$ cat src/rtl/capture_controller_pkg.sv
// -----------------------------------------------------------------------------
// capture_pkg
// Purpose : shared types and helpers for the capture controller slice.
//           - state_t  : capture FSM states
//           - depth_of : buffer depth for a given address width
// Ports   : none (package)
// -----------------------------------------------------------------------------
package capture_pkg;

   typedef enum logic [2:0] {
      ST_IDLE,
      ST_PRE,
      ST_WAIT,
      ST_POST,
      ST_DONE
   } state_t;

   function automatic int unsigned depth_of(input int unsigned addr_width);
      return 32'd1 << addr_width;
   endfunction

endpackage : capture_pkg

$ cat src/rtl/capture_controller_if.sv
// -----------------------------------------------------------------------------
// capture_controller_if
// Purpose : groups the sample stream, control pulses, configuration, buffer
//           write port and status flags of the capture controller.
// Ports   : master - drives valid/dataIn/arm/abort/trig/preTrigDepth/
//                    postTrigDepth/timeoutCycles, observes the rest
//           slave  - the controller side (inverse directions)
// -----------------------------------------------------------------------------
interface capture_controller_if #(
   parameter int SAMPLE_WIDTH  = 8,
   parameter int ADDR_WIDTH    = 10,
   parameter int TIMEOUT_WIDTH = 24
);
   // sample stream and control
   logic                     valid;
   logic [SAMPLE_WIDTH-1:0]  dataIn;
   logic                     arm;
   logic                     abort;
   logic                     trig;
   logic [ADDR_WIDTH-1:0]    preTrigDepth;
   logic [ADDR_WIDTH-1:0]    postTrigDepth;
   logic [TIMEOUT_WIDTH-1:0] timeoutCycles;
   // buffer write port
   logic                     mem_we;
   logic [ADDR_WIDTH-1:0]    mem_addr;
   logic [SAMPLE_WIDTH-1:0]  mem_data;
   // status
   logic                     busy;
   logic                     done;
   logic                     timed_out;
   logic [ADDR_WIDTH-1:0]    trig_addr;
   logic [ADDR_WIDTH-1:0]    start_addr;

   modport master (
      output valid, dataIn, arm, abort, trig,
             preTrigDepth, postTrigDepth, timeoutCycles,
      input  mem_we, mem_addr, mem_data,
             busy, done, timed_out, trig_addr, start_addr
   );

   modport slave (
      input  valid, dataIn, arm, abort, trig,
             preTrigDepth, postTrigDepth, timeoutCycles,
      output mem_we, mem_addr, mem_data,
             busy, done, timed_out, trig_addr, start_addr
   );

endinterface : capture_controller_if

$ cat src/rtl/capture_controller_addr_counter.sv
// -----------------------------------------------------------------------------
// capture_addr_counter
// Purpose : wrapping buffer write address plus a per-phase sample counter
//           with a "this sample completes the phase" compare.
// Ports   : clock, reset     - clock, synchronous active-high reset
//           i_clear          - restart: address and count to 0
//           i_step           - a sample is written this cycle
//           i_seed_en/i_seed - this step opens a new phase; count restarts
//                              at i_seed (0 or 1) instead of incrementing
//           i_target         - samples in the current phase
//           o_addr           - address the current sample is written to
//           o_hit            - current sample is the last of the phase
// -----------------------------------------------------------------------------
module capture_addr_counter #(
   parameter int ADDR_WIDTH = 10
) (
   input  logic                  clock,
   input  logic                  reset,
   input  logic                  i_clear,
   input  logic                  i_step,
   input  logic                  i_seed_en,
   input  logic                  i_seed,
   input  logic [ADDR_WIDTH-1:0] i_target,
   output logic [ADDR_WIDTH-1:0] o_addr,
   output logic                  o_hit
);

   typedef logic [ADDR_WIDTH-1:0] addr_t;

   addr_t r_addr;
   addr_t r_count;
   addr_t w_count_inc;

   assign w_count_inc = r_count + addr_t'(1);
   // r_count holds samples already written in this phase, so the current
   // sample closes the phase when count+1 reaches the target.
   assign o_hit       = i_step && (w_count_inc == i_target);
   assign o_addr      = r_addr;

   // NOTE: sequential state is always assigned with <= so every register
   // samples the pre-edge values of its inputs, independent of block order.
   always_ff @(posedge clock) begin
      if (reset || i_clear) begin
         r_addr  <= '0;
         r_count <= '0;
      end else if (i_step) begin
         r_addr  <= r_addr + addr_t'(1);  // wraps modulo DEPTH by width
         r_count <= i_seed_en ? addr_t'(i_seed) : w_count_inc;
      end
   end

endmodule : capture_addr_counter

$ cat src/rtl/capture_controller.sv
// -----------------------------------------------------------------------------
// capture_controller
// Purpose : pre/post-trigger capture into a circular buffer. After arm, the
//           first pre_eff valid samples are written (PRE), then writing
//           continues with wrap (WAIT) until a trig rising edge, then
//           post_eff samples starting with the trigger sample (POST), then
//           DONE with trig_addr/start_addr describing the capture window.
// Ports   : clock, reset - sole clock, synchronous active-high reset
//           bus (slave)  - valid/dataIn sample stream, arm/abort pulses,
//                          trig level, pre/post depths, timeoutCycles,
//                          mem_we/mem_addr/mem_data write port,
//                          busy/done/timed_out/trig_addr/start_addr status
// Options : CAPTURE_TIMEOUT_EN - forced trigger after timeoutCycles WAIT
//           samples (0 disables); without it timed_out is tied 0.
// -----------------------------------------------------------------------------
module capture_controller
   import capture_pkg::*;
#(
   parameter int SAMPLE_WIDTH  = 8,
   parameter int ADDR_WIDTH    = 10,
   parameter int TIMEOUT_WIDTH = 24
) (
   input logic                 clock,
   input logic                 reset,
   capture_controller_if.slave bus
);

   typedef logic [ADDR_WIDTH-1:0] addr_t;
   typedef logic [ADDR_WIDTH:0]   addr_ext_t;

   localparam addr_ext_t DEPTH_EXT = addr_ext_t'(depth_of(ADDR_WIDTH));

   state_t                  r_state;
   state_t                  w_next_state;
   addr_t                   r_pre_eff;
   addr_t                   r_post_eff;
   logic                    r_trig_prev;
   logic                    r_mem_we;
   addr_t                   r_mem_addr;
   logic [SAMPLE_WIDTH-1:0] r_mem_data;
   addr_t                   r_trig_addr;
   addr_t                   r_start_addr;

   addr_t                   w_post_eff;
   addr_ext_t               w_pre_room;
   addr_t                   w_pre_eff;
   logic                    w_capturing;
   logic                    w_write;
   logic                    w_edge;
   logic                    w_to_hit;
   logic                    w_trigger;
   logic                    w_seed_en;
   addr_t                   w_target;
   addr_t                   w_addr;
   logic                    w_cnt_hit;

   // Effective depths latched at arm: at least one post sample, and the
   // pre window shrinks so pre+post never exceeds the buffer.
   assign w_post_eff = (bus.postTrigDepth == '0) ? addr_t'(1) : bus.postTrigDepth;
   assign w_pre_room = DEPTH_EXT - {1'b0, w_post_eff};
   assign w_pre_eff  = ({1'b0, bus.preTrigDepth} < w_pre_room) ? bus.preTrigDepth
                                                               : w_pre_room[ADDR_WIDTH-1:0];

   // Edge is relative to trig as seen on the previous valid cycle, so gaps
   // in valid cannot create or hide an edge.
   assign w_edge = bus.valid && bus.trig && !r_trig_prev;

   capture_addr_counter #(
      .ADDR_WIDTH (ADDR_WIDTH)
   ) u_addr_counter (
      .clock     (clock),
      .reset     (reset),
      .i_clear   (bus.arm),
      .i_step    (w_write),
      .i_seed_en (w_seed_en),
      .i_seed    (w_trigger),
      .i_target  (w_target),
      .o_addr    (w_addr),
      .o_hit     (w_cnt_hit)
   );

   // ---------------------------------------------------------------- FSM
   always_ff @(posedge clock) begin
      if (reset) r_state <= ST_IDLE;
      else       r_state <= w_next_state;
   end

   // NOTE: every signal driven here gets a default first, so no path can
   // leave one unassigned and infer a latch.
   always_comb begin
      w_next_state = r_state;
      w_capturing  = 1'b0;
      w_write      = 1'b0;
      w_trigger    = 1'b0;
      w_seed_en    = 1'b0;
      w_target     = r_post_eff;

      w_capturing = (r_state == ST_PRE) || (r_state == ST_WAIT) || (r_state == ST_POST);
      // Cycles carrying arm or abort never write: they end the old capture.
      w_write     = w_capturing && bus.valid && !bus.arm && !bus.abort;
      w_trigger   = (r_state == ST_WAIT) && w_write && (w_edge || w_to_hit);
      if (r_state == ST_PRE) w_target = r_pre_eff;
      // Count restarts at 0 entering WAIT, at 1 entering POST (the trigger
      // sample is the first post sample).
      w_seed_en   = ((r_state == ST_PRE) && w_cnt_hit) || w_trigger;

      if (bus.arm) begin
         w_next_state = (w_pre_eff == '0) ? ST_WAIT : ST_PRE;
      end else if (bus.abort) begin
         w_next_state = ST_IDLE;
      end else begin
         case (r_state)
            ST_PRE:  if (w_cnt_hit) w_next_state = ST_WAIT;
            ST_WAIT: if (w_trigger) w_next_state = (r_post_eff == addr_t'(1)) ? ST_DONE : ST_POST;
            ST_POST: if (w_cnt_hit) w_next_state = ST_DONE;
            default: w_next_state = r_state;
         endcase
      end
   end

   // ------------------------------------------------------------ datapath
   always_ff @(posedge clock) begin
      if (reset) begin
         r_pre_eff    <= '0;
         r_post_eff   <= '0;
         r_trig_prev  <= 1'b0;
         r_mem_we     <= 1'b0;
         r_mem_addr   <= '0;
         r_mem_data   <= '0;
         r_trig_addr  <= '0;
         r_start_addr <= '0;
      end else begin
         if (bus.valid) r_trig_prev <= bus.trig;
         r_mem_we <= w_write;
         if (w_write) begin
            r_mem_addr <= w_addr;
            r_mem_data <= bus.dataIn;
         end
         if (bus.arm) begin
            r_pre_eff    <= w_pre_eff;
            r_post_eff   <= w_post_eff;
            r_trig_addr  <= '0;
            r_start_addr <= '0;
         end else if (w_trigger) begin
            r_trig_addr  <= w_addr;
            r_start_addr <= w_addr - r_pre_eff;  // wraps modulo DEPTH
         end
      end
   end

`ifdef CAPTURE_TIMEOUT_EN
   logic [TIMEOUT_WIDTH-1:0] r_to_cnt;
   logic                     r_timed_out;

   // Current WAIT sample is number r_to_cnt+1; it is forced to be the
   // trigger when that equals a nonzero timeoutCycles.
   assign w_to_hit = (r_state == ST_WAIT) && w_write && (bus.timeoutCycles != '0)
                     && ((r_to_cnt + 1'b1) == bus.timeoutCycles);

   always_ff @(posedge clock) begin
      if (reset || bus.arm) begin
         r_to_cnt    <= '0;
         r_timed_out <= 1'b0;
      end else begin
         if ((r_state == ST_WAIT) && w_write) r_to_cnt <= r_to_cnt + 1'b1;
         if (w_to_hit && !w_edge)             r_timed_out <= 1'b1;
      end
   end

   assign bus.timed_out = r_timed_out;
`else
   logic w_unused_timeout;

   assign w_to_hit         = 1'b0;
   assign w_unused_timeout = ^bus.timeoutCycles;
   assign bus.timed_out    = 1'b0;
`endif

   assign bus.mem_we     = r_mem_we;
   assign bus.mem_addr   = r_mem_addr;
   assign bus.mem_data   = r_mem_data;
   assign bus.busy       = (r_state == ST_PRE) || (r_state == ST_WAIT) || (r_state == ST_POST);
   assign bus.done       = (r_state == ST_DONE);
   assign bus.trig_addr  = r_trig_addr;
   assign bus.start_addr = r_start_addr;

endmodule : capture_controller

$ cat src/flat_wrapper.sv
// flat-port wrapper written by rule: the top's interface ports become plain ports
module capture_controller_flat import capture_pkg::*;
#(
   parameter int SAMPLE_WIDTH  = 8,
   parameter int ADDR_WIDTH    = 10,
   parameter int TIMEOUT_WIDTH = 24
)
  (clock, reset, bus_valid, bus_dataIn, bus_arm, bus_abort, bus_trig, bus_preTrigDepth, bus_postTrigDepth, bus_timeoutCycles, bus_mem_we, bus_mem_addr, bus_mem_data, bus_busy, bus_done, bus_timed_out, bus_trig_addr, bus_start_addr);
  capture_controller_if #(.SAMPLE_WIDTH(SAMPLE_WIDTH), .ADDR_WIDTH(ADDR_WIDTH), .TIMEOUT_WIDTH(TIMEOUT_WIDTH)) bus_i ();
  input logic clock;
  input logic reset;
  input wire logic [$bits(bus_i.valid)-1:0] bus_valid;
  input wire logic [$bits(bus_i.dataIn)-1:0] bus_dataIn;
  input wire logic [$bits(bus_i.arm)-1:0] bus_arm;
  input wire logic [$bits(bus_i.abort)-1:0] bus_abort;
  input wire logic [$bits(bus_i.trig)-1:0] bus_trig;
  input wire logic [$bits(bus_i.preTrigDepth)-1:0] bus_preTrigDepth;
  input wire logic [$bits(bus_i.postTrigDepth)-1:0] bus_postTrigDepth;
  input wire logic [$bits(bus_i.timeoutCycles)-1:0] bus_timeoutCycles;
  output wire logic [$bits(bus_i.mem_we)-1:0] bus_mem_we;
  output wire logic [$bits(bus_i.mem_addr)-1:0] bus_mem_addr;
  output wire logic [$bits(bus_i.mem_data)-1:0] bus_mem_data;
  output wire logic [$bits(bus_i.busy)-1:0] bus_busy;
  output wire logic [$bits(bus_i.done)-1:0] bus_done;
  output wire logic [$bits(bus_i.timed_out)-1:0] bus_timed_out;
  output wire logic [$bits(bus_i.trig_addr)-1:0] bus_trig_addr;
  output wire logic [$bits(bus_i.start_addr)-1:0] bus_start_addr;
  assign bus_i.valid = bus_valid;
  assign bus_i.dataIn = bus_dataIn;
  assign bus_i.arm = bus_arm;
  assign bus_i.abort = bus_abort;
  assign bus_i.trig = bus_trig;
  assign bus_i.preTrigDepth = bus_preTrigDepth;
  assign bus_i.postTrigDepth = bus_postTrigDepth;
  assign bus_i.timeoutCycles = bus_timeoutCycles;
  assign bus_mem_we = bus_i.mem_we;
  assign bus_mem_addr = bus_i.mem_addr;
  assign bus_mem_data = bus_i.mem_data;
  assign bus_busy = bus_i.busy;
  assign bus_done = bus_i.done;
  assign bus_timed_out = bus_i.timed_out;
  assign bus_trig_addr = bus_i.trig_addr;
  assign bus_start_addr = bus_i.start_addr;
  capture_controller #(.SAMPLE_WIDTH(SAMPLE_WIDTH), .ADDR_WIDTH(ADDR_WIDTH), .TIMEOUT_WIDTH(TIMEOUT_WIDTH)) u_core (.clock(clock), .reset(reset), .bus(bus_i));
endmodule
$ cat config.mk
export PLATFORM = asap7
export DESIGN_NAME = capture_controller_flat
export DESIGN_NICKNAME = d
export VERILOG_FILES = /design/src/rtl/capture_controller_pkg.sv /design/src/rtl/capture_controller_if.sv /design/src/rtl/capture_controller_addr_counter.sv /design/src/rtl/capture_controller.sv /design/src/flat_wrapper.sv
export SDC_FILE = /design/constraint.sdc
export NUM_CORES = 1
export LEC_CHECK = 0
export BUFFER_PORTS_ARGS = -buffer_cell BUFx4_ASAP7_75t_R
export CAP_MARGIN = 5
export CORE_UTILIZATION = 45
export CORNER = BC
export CTS_BUF_LIST = BUFx4_ASAP7_75t_R
export DETAILED_ROUTE_END_ITERATION = 8
export PLACE_DENSITY_LB_ADDON = 0.25
export SKIP_LAST_GASP = 1
export SLEW_MARGIN = 25
export SYNTH_ARGS = -nofsm -noshare
export SYNTH_HDL_FRONTEND = slang
export SYNTH_SLANG_ARGS = --single-unit
$ cat constraint.sdc
# times in ps, capacitances in fF
create_clock -name clock -period 313 [get_ports clock]
set_input_delay 15.65 -clock clock [delete_from_list [all_inputs] [get_ports clock]]
set_output_delay 15.65 -clock clock [all_outputs]
set_load 3 [all_outputs]
==> qor.txt, run 1 <==
M4 usage: 0.0155
Most Crowded Layer GR: M2
Final period utilization: 0.964
Die area: 227 um^2
Hold Crit Class: in2reg
Unrepaired setup endpoints after global routing: false
Clk pin slew, worst setup/hold paths: 21 ps
Via density: 6.98
Syn Inst Count: 612
CTS tree: built
Combinational Power Share: 0.245
Worst-skew pair later-pin latency: 49 ps
Critical-path maximum fanout: 3
Final-report hold violation count: 0
M4 WL post-DR: 88 um
Fraction of the mapped netlist area in adder cells: 0.0268
Max rail drop VDD: 2.76 mV
Crit end category: flop
Post-layout min period: 302 ps
Initial Util: 0.455
Req. time, crit path: 355 ps
Internal power: 0.000607 W
Crit path launch type: flop
Ant diodes: 0
GR Overflow Total: 0
YS warnings: 1
Core box area: 169 um^2
CTS buffer count: 9
Compound-cell area share of the yosys netlist: 0.249
Total iterations of the first detailed-routing run: 4
Die W: 15.1 um
Routed WL: 1.52 mm
Share of layout cells above drive strength 1: 0.450
Total power: 0.000869 W
Final ANT Viol Nets: 0
Max-cap violations: 0
Highest clock rate: 3.31 GHz
Finished Core Util: 0.523
Number of global-route vias before repair: 5130
Residual DRC: 0
IO Pins: 100
Largest family of logic cells by synthesized area: compound AO/OA/AOI/OAI gates
Sequential area share after synthesis: 0.315
Row count: 48
Net Sw Frac: 0.302
Via Count: 5529
Placer Congestion: 0.554
Clk buf depth: 2
Crit path kind: reg2reg
XOR/XNOR Fraction of Synth Area: 0.0694
Port buffer count: 74
Mean Syn Cell Area: 0.125 um^2
Htree depth: 3
Net Count, Synth: 673
M3 wire length: 734 um
Worst-margin pin slew: 130 ps
Die Ht: 15.1 um
Status: completed
CP arrival: 343 ps
Clock sinks: 83
Largest net degree at the start of global routing: 42
Post-synthesis simple-gate area fraction: 0.244
DRT M2 WL: 651 um
Pre-CTS setup slack: 8.08 ps
Sequential power share: 0.486
Initial DRC count: 115
Setup ws final: 11.2 ps
M2 Track Usage GR: 0.198
Seq cells post-synth: 83
Slew HR: 0.593
DP Wirelength: 1.18 mm
Root Driver: BUFx4
Total track usage: 0.0824
Layout Area Growth over Synthesis: 14.9%
Clock share of power: 0.269
GRT M3 Usage: 0.160
Nets: 752
Skew final: 3.38 ps
Leakage power: 59.8 nW
Psw: 0.000262 W
P per Cell Area: 9860 mW/mm^2
Fin Setup TNS: 0 ps
Post-Synthesis Cell Area: 76.7 um^2
Wire per inst: 1.92 um
First-pass GRT wire length: 2.44 mm
Final setup viols: 0
Netlist cell types: 43
Fin. max-slew vios: 0
registers in the layout (all words and copies together) (netlist names):
name / count
u_core.bus.mem_addr: 10
u_core.bus.mem_data: 8
u_core.bus.mem_we: 1
u_core.bus.start_addr: 10
u_core.bus.trig_addr: 10
u_core.r_post_eff: 10
u_core.r_pre_eff: 10
u_core.r_state: 3
u_core.r_trig_prev: 1
u_core.u_addr_counter.o_addr: 10
u_core.u_addr_counter.r_count: 10
cell families after synthesis:
group / Yosys count
XOR/XNOR: 33
AO/OA/AOI/OAI: 156
buffers and inverters: 127
AND/OR/NAND/NOR: 198
other: 1
adder cells (fa/ha/maj): 14
flip-flops: 83
synthesized netlist by cell type:
| cell | number | area [um^2] |
|---|---|---|
| AND2x2 | 20 | 1.75 |
| AND2x4 | 1 | 0.146 |
| AND3x1 | 17 | 1.49 |
| AND3x2 | 1 | 0.102 |
| AND4x1 | 16 | 1.63 |
| AND5x1 | 1 | 0.117 |
| AO211x2 | 7 | 1.63 |
| AO21x1 | 33 | 2.89 |
| AO221x1 | 2 | 0.292 |
| AO222x2 | 1 | 0.175 |
| AO22x1 | 4 | 0.525 |
| AO31x2 | 2 | 0.467 |
| AO32x1 | 1 | 0.117 |
| AOI211x1 | 4 | 0.700 |
| AOI21x1 | 9 | 1.05 |
| AOI221x1 | 1 | 0.204 |
| BUFx2 | 35 | 2.55 |
| BUFx3 | 3 | 0.262 |
| BUFx6f | 6 | 0.875 |
| DFFHQNx1 | 83 | 24.2 |
| FAx1 | 3 | 0.612 |
| INVx1 | 83 | 3.63 |
| MAJx2 | 11 | 1.44 |
| NAND2x1 | 55 | 4.81 |
| NAND3x1 | 2 | 0.321 |
| NOR2x1 | 14 | 1.22 |
| NOR3x1 | 6 | 0.962 |
| OA211x2 | 58 | 6.77 |
| OA21x2 | 17 | 1.74 |
| OA222x2 | 1 | 0.175 |
| OA22x2 | 2 | 0.292 |
| OA31x2 | 4 | 0.875 |
| OAI21x1 | 9 | 1.05 |
| OAI22x1 | 1 | 0.146 |
| OR2x2 | 28 | 2.45 |
| OR3x1 | 13 | 1.14 |
| OR3x2 | 1 | 0.102 |
| OR4x1 | 15 | 1.53 |
| OR5x1 | 8 | 0.933 |
| TIELOx1 | 1 | 0.0437 |
| XNOR2x1 | 2 | 0.350 |
| XNOR2x2 | 23 | 3.69 |
| XOR2x2 | 8 | 1.28 |
metal layers:
| layer | part of all wire | up-vias |
|---|---|---|
| M1 | - | 2251 |
| M2 | 0.43 | 3027 |
| M3 | 0.48 | 207 |
| M4 | 0.058 | 44 |
| M5 | 0.032 | 0 |
| M6 | 0 | 0 |
| M7 | 0 | - |
layout make-up:
class	count	area (um^2)
inverters	83	3.63
tie cells	1	0.0437
repair buffers	112	10.8
fillers	872	80.5
multi-input cells	401	45.2
clock buffers	9	0.919
clock inverters	7	0.569
flip-flops and latches	83	24.2
well taps	96	2.80
cell usage in the layout (no fill, tap or decap), types with 9 or more instances in the layout:
master     n
AND2x2    20
AND3x1    17
AND4x1    16
AO21x1    33
AOI21x1    9
BUFx2     13
BUFx3     23
BUFx4     83
DFFHQNx1  83
INVx1     83
MAJx2     11
NAND2x1   55
NOR2x1    14
OA211x2   58
OA21x2    17
OAI21x1    9
OR2x2     28
OR3x1     13
OR4x1     15
XNOR2x2   23
through the flow:
step,cells,hold slack (ps),instance area (um^2)
6_report,792,1.46,88.1
5_1_grt,792,0.291,88.1
4_1_cts,791,0.215,88.1
3_5_place_dp,763,39.5,85.7
3_3_place_gp,763,39.2,85.7
2_1_floorplan,612,23.2,76.7
worst max-delay path: stages (launching register included):
cell      delay (ps)
DFFHQNx1          48
INVx1             14
AND2x2            20
FAx1              13
INVx1             12
FAx1              21
INVx1             16
FAx1              22
MAJx2             26
MAJx2             22
MAJx2             21
MAJx2             20
XNOR2x2           21
OA211x2           18
timing repair:
item,CTS,global route
hold endpoints to repair,18,1
gates resized for setup,0,0
setup buffers,0,0
hold buffers,12,1
final timing paths:
kind,cells after the start,startpoint,endpoint,slack [ps]
hold reg to reg,1,u_core.r_pre_eff[0]$_SDFFE_PP0P_,u_core.r_pre_eff[0]$_SDFFE_PP0P_,50
hold / removal,4,bus_preTrigDepth[4],u_core.r_pre_eff[4]$_SDFFE_PP0P_,1
setup reg to reg,13,u_core.r_pre_eff[0]$_SDFFE_PP0P_,u_core.bus.start_addr[8]$_SDFFE_PP0P_,11
setup / recovery,13,u_core.r_pre_eff[0]$_SDFFE_PP0P_,u_core.bus.start_addr[8]$_SDFFE_PP0P_,11
power groups by stage:
stage	logic, W	registers (W)	clock network [W]
6_report	0.000213	0.000422	0.000234
5_1_grt	0.000222	0.000423	0.000247
4_1_cts	0.000213	0.000422	0.000236
3_5_place_dp	0.000209	0.000438	0
3_3_place_gp	0.000208	0.000438	0
2_1_floorplan	0.000172	0.000437	0
Note: power is estimated with default switching activity, not from simulation.
==> run 2, diff against run 1 <==
- ABC_AREA: default -> 1
==> qor.txt, run 2 <==
Setup crit start: u_core.u_addr_counter.r_count[1]$_SDFFE_PP0P_
Fin. max-slew vios: 0
Core box area: 170 um^2
Crit path launch type: flop
Post-Synthesis Cell Area: 78.2 um^2
Routed WL: 1.55 mm
Crit path kind: reg2reg
DP Wirelength: 1.23 mm
Area leader, netlist: DFFHQNx1
DP Cell Count: 843
Htree depth: 3
Die area: 231 um^2
R2R cell count: 15
CTS tree: built
Hold Crit Class: in2reg
Crit path cell chain: NOR2x1 -> AND2x2 -> NAND2x1 -> NOR2x1 -> AND3x2 -> NAND2x1 -> NOR2x1 -> XOR2x2 -> XOR2x2 -> AND2x2 -> AND2x2 -> AOI21x1 -> BUFx6f -> NAND3x1 -> AOI21x1
Fillcell total: 941
Non-Filler Instances: 885
Leakage power: 61.5 nW
Total track usage: 0.0854
Worst path depth: 15
Final ANT Viol Nets: 0
Worst-margin pin slew: 136 ps
CP max-delay cell: DFFHQNx1
Total iterations of the first detailed-routing run: 3
Placer Congestion: 0.565
Slew HR: 0.576
CTS buffer count: 9
Fin Setup TNS: 0 ps
Final setup viols: 0
Net Count, Synth: 729
Port buffer count: 74
Crit end category: flop
Unrepaired setup endpoints after global routing: false
Final-report hold violation count: 0
Clk buf depth: 2
Share of layout cells above drive strength 1: 0.378
Placed Area: 89.8 um^2
Via density: 6.54
GR Overflow Total: 0
Row count: 48
CP Capture Point: u_core.u_addr_counter.r_count[5]$_SDFFE_PP0P_
Highest clock rate: 3.31 GHz
Clk pin slew, worst setup/hold paths: 20 ps
Max rail drop VDD: 2.81 mV
Seq cells post-synth: 83
Wire per inst: 1.76 um
Top cells by count, synth: 133 x INVx1, 83 x DFFHQNx1, 71 x NAND2x1, 71 x OA21x2, 51 x NOR2x1
Worst path top cell family by delay: simple AND/OR/NAND/NOR gates
Max-cap violations: 0
Worst-skew pair later-pin latency: 50 ps
Async SR Flop Fraction: 0
CP arrival: 339 ps
Nets: 845
Die W: 15.2 um
Area of the multi-input gates: 46.1 um^2
Netlist cell types: 38
First-pass GRT wire length: 2.55 mm
Req. time, crit path: 349 ps
Layout Area Growth over Synthesis: 19.6%
Die Ht: 15.2 um
Clock sinks: 83
R2r endpoint: u_core.u_addr_counter.r_count[5]$_SDFFE_PP0P_
Ant diodes: 0
Total power: 0.000896 W
Most frequent cells in the layout: 132 x INVx1, 84 x BUFx4, 83 x DFFHQNx1
Critical-path maximum fanout: 5
Via Count: 5790
Leading cell types by total area after synthesis: DFFHQNx1 31%, OA21x2 9.3%, NAND2x1 7.9%
Min-Delay Startpoint: bus_postTrigDepth[4]
Top-area cell type share of the netlist area: 0.309
Post-layout min period: 302 ps
Post-route cell area: 93.5 um^2
Largest net degree at the start of global routing: 50
Number of global-route vias before repair: 5543
Crit path buf inv count: 1
Syn Inst Count: 668
Sequential cell area: 24.2 um^2
Mean Syn Cell Area: 0.117 um^2
Sequential area share after synthesis: 0.309
Reg2reg setup slack: 11 ps
Root Driver: BUFx4
Initial Util: 0.460
Hold-critical path depth: 3
IO Pins: 100
Predominant post-synthesis flop cell: DFFHQNx1
Status: completed
P per Cell Area: 9580 mW/mm^2
Crit path largest cell delay: 43 ps
Skew final: 3.85 ps
Initial DRC count: 124
YS warnings: 1
Residual DRC: 0
Most frequent cell after synthesis: INVx1
Final period utilization: 0.965
Worst R2R Start: u_core.u_addr_counter.r_count[1]$_SDFFE_PP0P_
Most common cell after layout, fill and taps aside: INVx1
==> run 2: metal layers <==
layer | vias up | wire, um | GRT usage
M1 | 2359 | - | -
M2 | 3122 | 625 | 0.195
M3 | 257 | 765 | 0.174
M4 | 52 | 114 | 0.0198
M5 | 0 | 47 | 0.0241
M6 | 0 | 0 | 0
M7 | - | 0 | 0
==> run 2: how the worst min path moves through the flow <==
stage,slack (ps),endpoint
6_report,3,u_core.r_post_eff[4]$_SDFFE_PP0P_
5_1_grt,0.1,u_core.r_post_eff[1]$_SDFFE_PP0P_
4_1_cts,0.7,u_core.r_post_eff[6]$_SDFFE_PP0P_
3_5_place_dp,31,u_core.bus.mem_we$_SDFF_PP0_
3_3_place_gp,31,u_core.bus.mem_we$_SDFF_PP0_
2_1_floorplan,12,u_core.bus.mem_we$_SDFF_PP0_
==> run 2: area by class of cell <==
cell class / count / share of cell area
multi-input cells: 421 / 0.493
flip-flops and latches: 83 / 0.259
repair buffers: 133 / 0.135
inverters: 135 / 0.0636
well taps: 96 / 0.0299
clock buffers: 10 / 0.0109
clock inverters: 6 / 0.00748
tie cells: 1 / 0.000468
==> run 2: cells by family (layout without fill, tap and decap cells) <==
group / count (synthesis) / after routing / synth area share
compound gates: 196 / 196 / 0.274
xor+xnor: 29 / 29 / 0.0597
fa+ha+maj: 3 / 3 / 0.00783
buf+inv: 163 / 284 / 0.106
flops: 83 / 83 / 0.309
other cells: 1 / 1 / 0.000559
simple gates: 193 / 193 / 0.243
==> run 2: worst min-delay path, delay by kind of cell <==
kind,cells,cell delay (ps)
compound gates,1,16
buf+inv,2,32
==> run 2: power breakdown <==
group | switching [W] | internal (W) | total [W]
Clock | 0.000152 | 0.0000878 | 0.000240
Combinational | 0.000125 | 0.000112 | 0.000238
Sequential | 0.00000717 | 0.000411 | 0.000418
==> run 2: per-stage QoR <==
step | utilization | hold WS, ps | worst slack [ps]
floorplan | - | 12.1 | -0.474
finish | 0.550 | 3.41 | 10.9
detailed placement | 0.528 | 30.9 | 2.66
CTS | 0.548 | 0.667 | 2.44
global route | 0.550 | 0.130 | 0.590
global placement | 0.528 | 30.8 | 5.11
==> run 2: timing repair <==
item / 4_1_cts / 5_1_grt
endpoints found under the setup margin: 0 / 22
hold endpoints to repair: 18 / 1
setup buffers: 0 / 2
hold buffers: 23 / 1
gates resized for setup: 0 / 3
==> run 3, diff against run 2 <==
- HOLD_SLACK_MARGIN: default -> 6.0
- PLACE_DENSITY: default -> 0.72
- PLACE_DENSITY_LB_ADDON: 0.25 -> default
==> qor.txt, run 3 (same netlist as run 2, synthesis figures left out) <==
Crit path cell chain: NOR2x1 -> AND2x2 -> NAND2x1 -> NOR2x1 -> AND3x2 -> NAND2x1 -> NOR2x1 -> XOR2x2 -> XOR2x2 -> AND2x2 -> AND2x2 -> AOI21x1 -> BUFx6f -> NAND3x1 -> AOI21x1
Final period utilization: 0.972
CTS buffer count: 9
Hold Crit Class: in2reg
DRT M2 WL: 599 um
Ant diodes: 0
Crit path launch type: flop
Sequential cell area: 24.2 um^2
Max rail drop VDD: 2.21 mV
Placer Congestion: 0.555
Hold WS: 7.98 ps
Initial DRC count: 83
CP max-delay cell: DFFHQNx1
Via density: 6.49
Die area: 231 um^2
First-pass GRT wire length: 2.56 mm
Die Ht: 15.2 um
P per Cell Area: 9530 mW/mm^2
Total track usage: 0.0852
IO Pins: 100
Most common cell after layout, fill and taps aside: INVx1
Residual DRC: 0
Crit path kind: reg2reg
Number of global-route vias before repair: 5605
M4 WL post-DR: 126 um
Pre-CTS setup slack: -5.31 ps
Fillcell total: 893
Clk buf depth: 2
GRT M3 Usage: 0.182
Clock sinks: 83
CTS tree: built
Placed Area: 88.9 um^2
Post-CTS Setup Bufs: 0
Die W: 15.2 um
Core box area: 170 um^2
Critical-path maximum fanout: 6
DP Wirelength: 1.26 mm
GR Overflow Total: 0
Highest clock rate: 3.29 GHz
CP arrival: 340 ps
Root Driver: BUFx4
Slew HR: 0.584
Area of the multi-input gates: 46.1 um^2
Final-report hold violation count: 0
Final setup viols: 0
Initial Util: 0.460
M2 Track Usage GR: 0.183
Post-route cell area: 93.6 um^2
Crit path largest cell delay: 43 ps
Htree depth: 3
Row count: 48
Req. time, crit path: 349 ps
Setup ws final: 8.62 ps
Via Count: 5804
Most Crowded Layer GR: M2
Max-cap violations: 0
Final ANT Viol Nets: 0
M4 usage: 0.0202
Wire per inst: 1.75 um
Routed WL: 1.57 mm
Port buffer count: 74
M3 wire length: 798 um
Post-layout min period: 304 ps
Crit end category: flop
Layout Area Growth over Synthesis: 19.7%
Clk pin slew, worst setup/hold paths: 19 ps
Fin. max-slew vios: 0
Worst-margin pin slew: 133 ps
Total iterations of the first detailed-routing run: 2
Share of layout cells above drive strength 1: 0.385
Nets: 854
Worst-skew pair later-pin latency: 49 ps
Skew final: 3.10 ps
Leakage power: 61.2 nW
Unrepaired setup endpoints after global routing: false
Status: completed
Largest net degree at the start of global routing: 49
Most frequent cells in the layout: 132 x INVx1, 84 x BUFx4, 83 x DFFHQNx1
-- run 3: stage by stage --
stage | total power (W) | TNS (ps) | cells | utilization
finish | 0.000892 | 0 | 894 | 0.551
global route | 0.000918 | 0 | 894 | 0.551
CTS | 0.000892 | 0 | 885 | 0.546
detailed placement | 0.000660 | -48.7 | 835 | 0.523
global placement | 0.000658 | -21.6 | 835 | 0.523
floorplan | 0.000617 | -0.474 | 668 | -
-- run 3: path summary, 6_finish.rpt --
kind,startpoint,to,slack [ps],depth (start not counted)
setup / recovery,u_core.u_addr_counter.r_count[0]$_SDFFE_PP0P_,u_core.u_addr_counter.r_count[6]$_SDFFE_PP0P_,9,15
hold / removal,bus_abort,u_core.r_state[2]$_SDFFE_PP0P_,8,5
setup reg to reg,u_core.u_addr_counter.r_count[0]$_SDFFE_PP0P_,u_core.u_addr_counter.r_count[6]$_SDFFE_PP0P_,9,15
hold reg to reg,u_core.bus.trig_addr[8]$_SDFFE_PP0P_,u_core.bus.trig_addr[8]$_SDFFE_PP0P_,46,2
-- run 3: layout make-up --
class                      count  share of cell area
sequential                    83               0.258
tap                           96              0.0299
multi-input combinational    421               0.493
timing repair buffer         142               0.139
clock buffer                  10              0.0109
clock inverter                 6             0.00529
inverter                     135              0.0637
tie                            1            0.000467
-- run 3: metal layers --
metal | vias to the layer above | share of wire
M1 | 2374 | -
M2 | 3103 | 0.38
M3 | 282 | 0.51
M4 | 45 | 0.080
M5 | 0 | 0.028
M6 | 0 | 0
M7 | - | 0
-- run 3: repair_timing --
action / CTS / global route
setup endpoints to repair: 11 / 13
endpoints found under the hold margin: 25 / 9
hold buffers: 34 / 9
gates resized for setup: 1 / 3
cloned: 0 / 0
-- run 3: where the power goes --
group / total, W / switching [W] / internal (W)
Clock: 0.000236 / 0.000148 / 0.0000879
Combinational: 0.000238 / 0.000126 / 0.000112
Sequential: 0.000418 / 0.00000742 / 0.000411
-- run 3: critical path: cells and delay by family (launching register included) --
family	cells	cell delay [ps]
buffers and inverters	1	20
AND/OR/NAND/NOR	10	147
AO/OA/AOI/OAI	2	29
XOR/XNOR	2	48
flip-flops	1	43
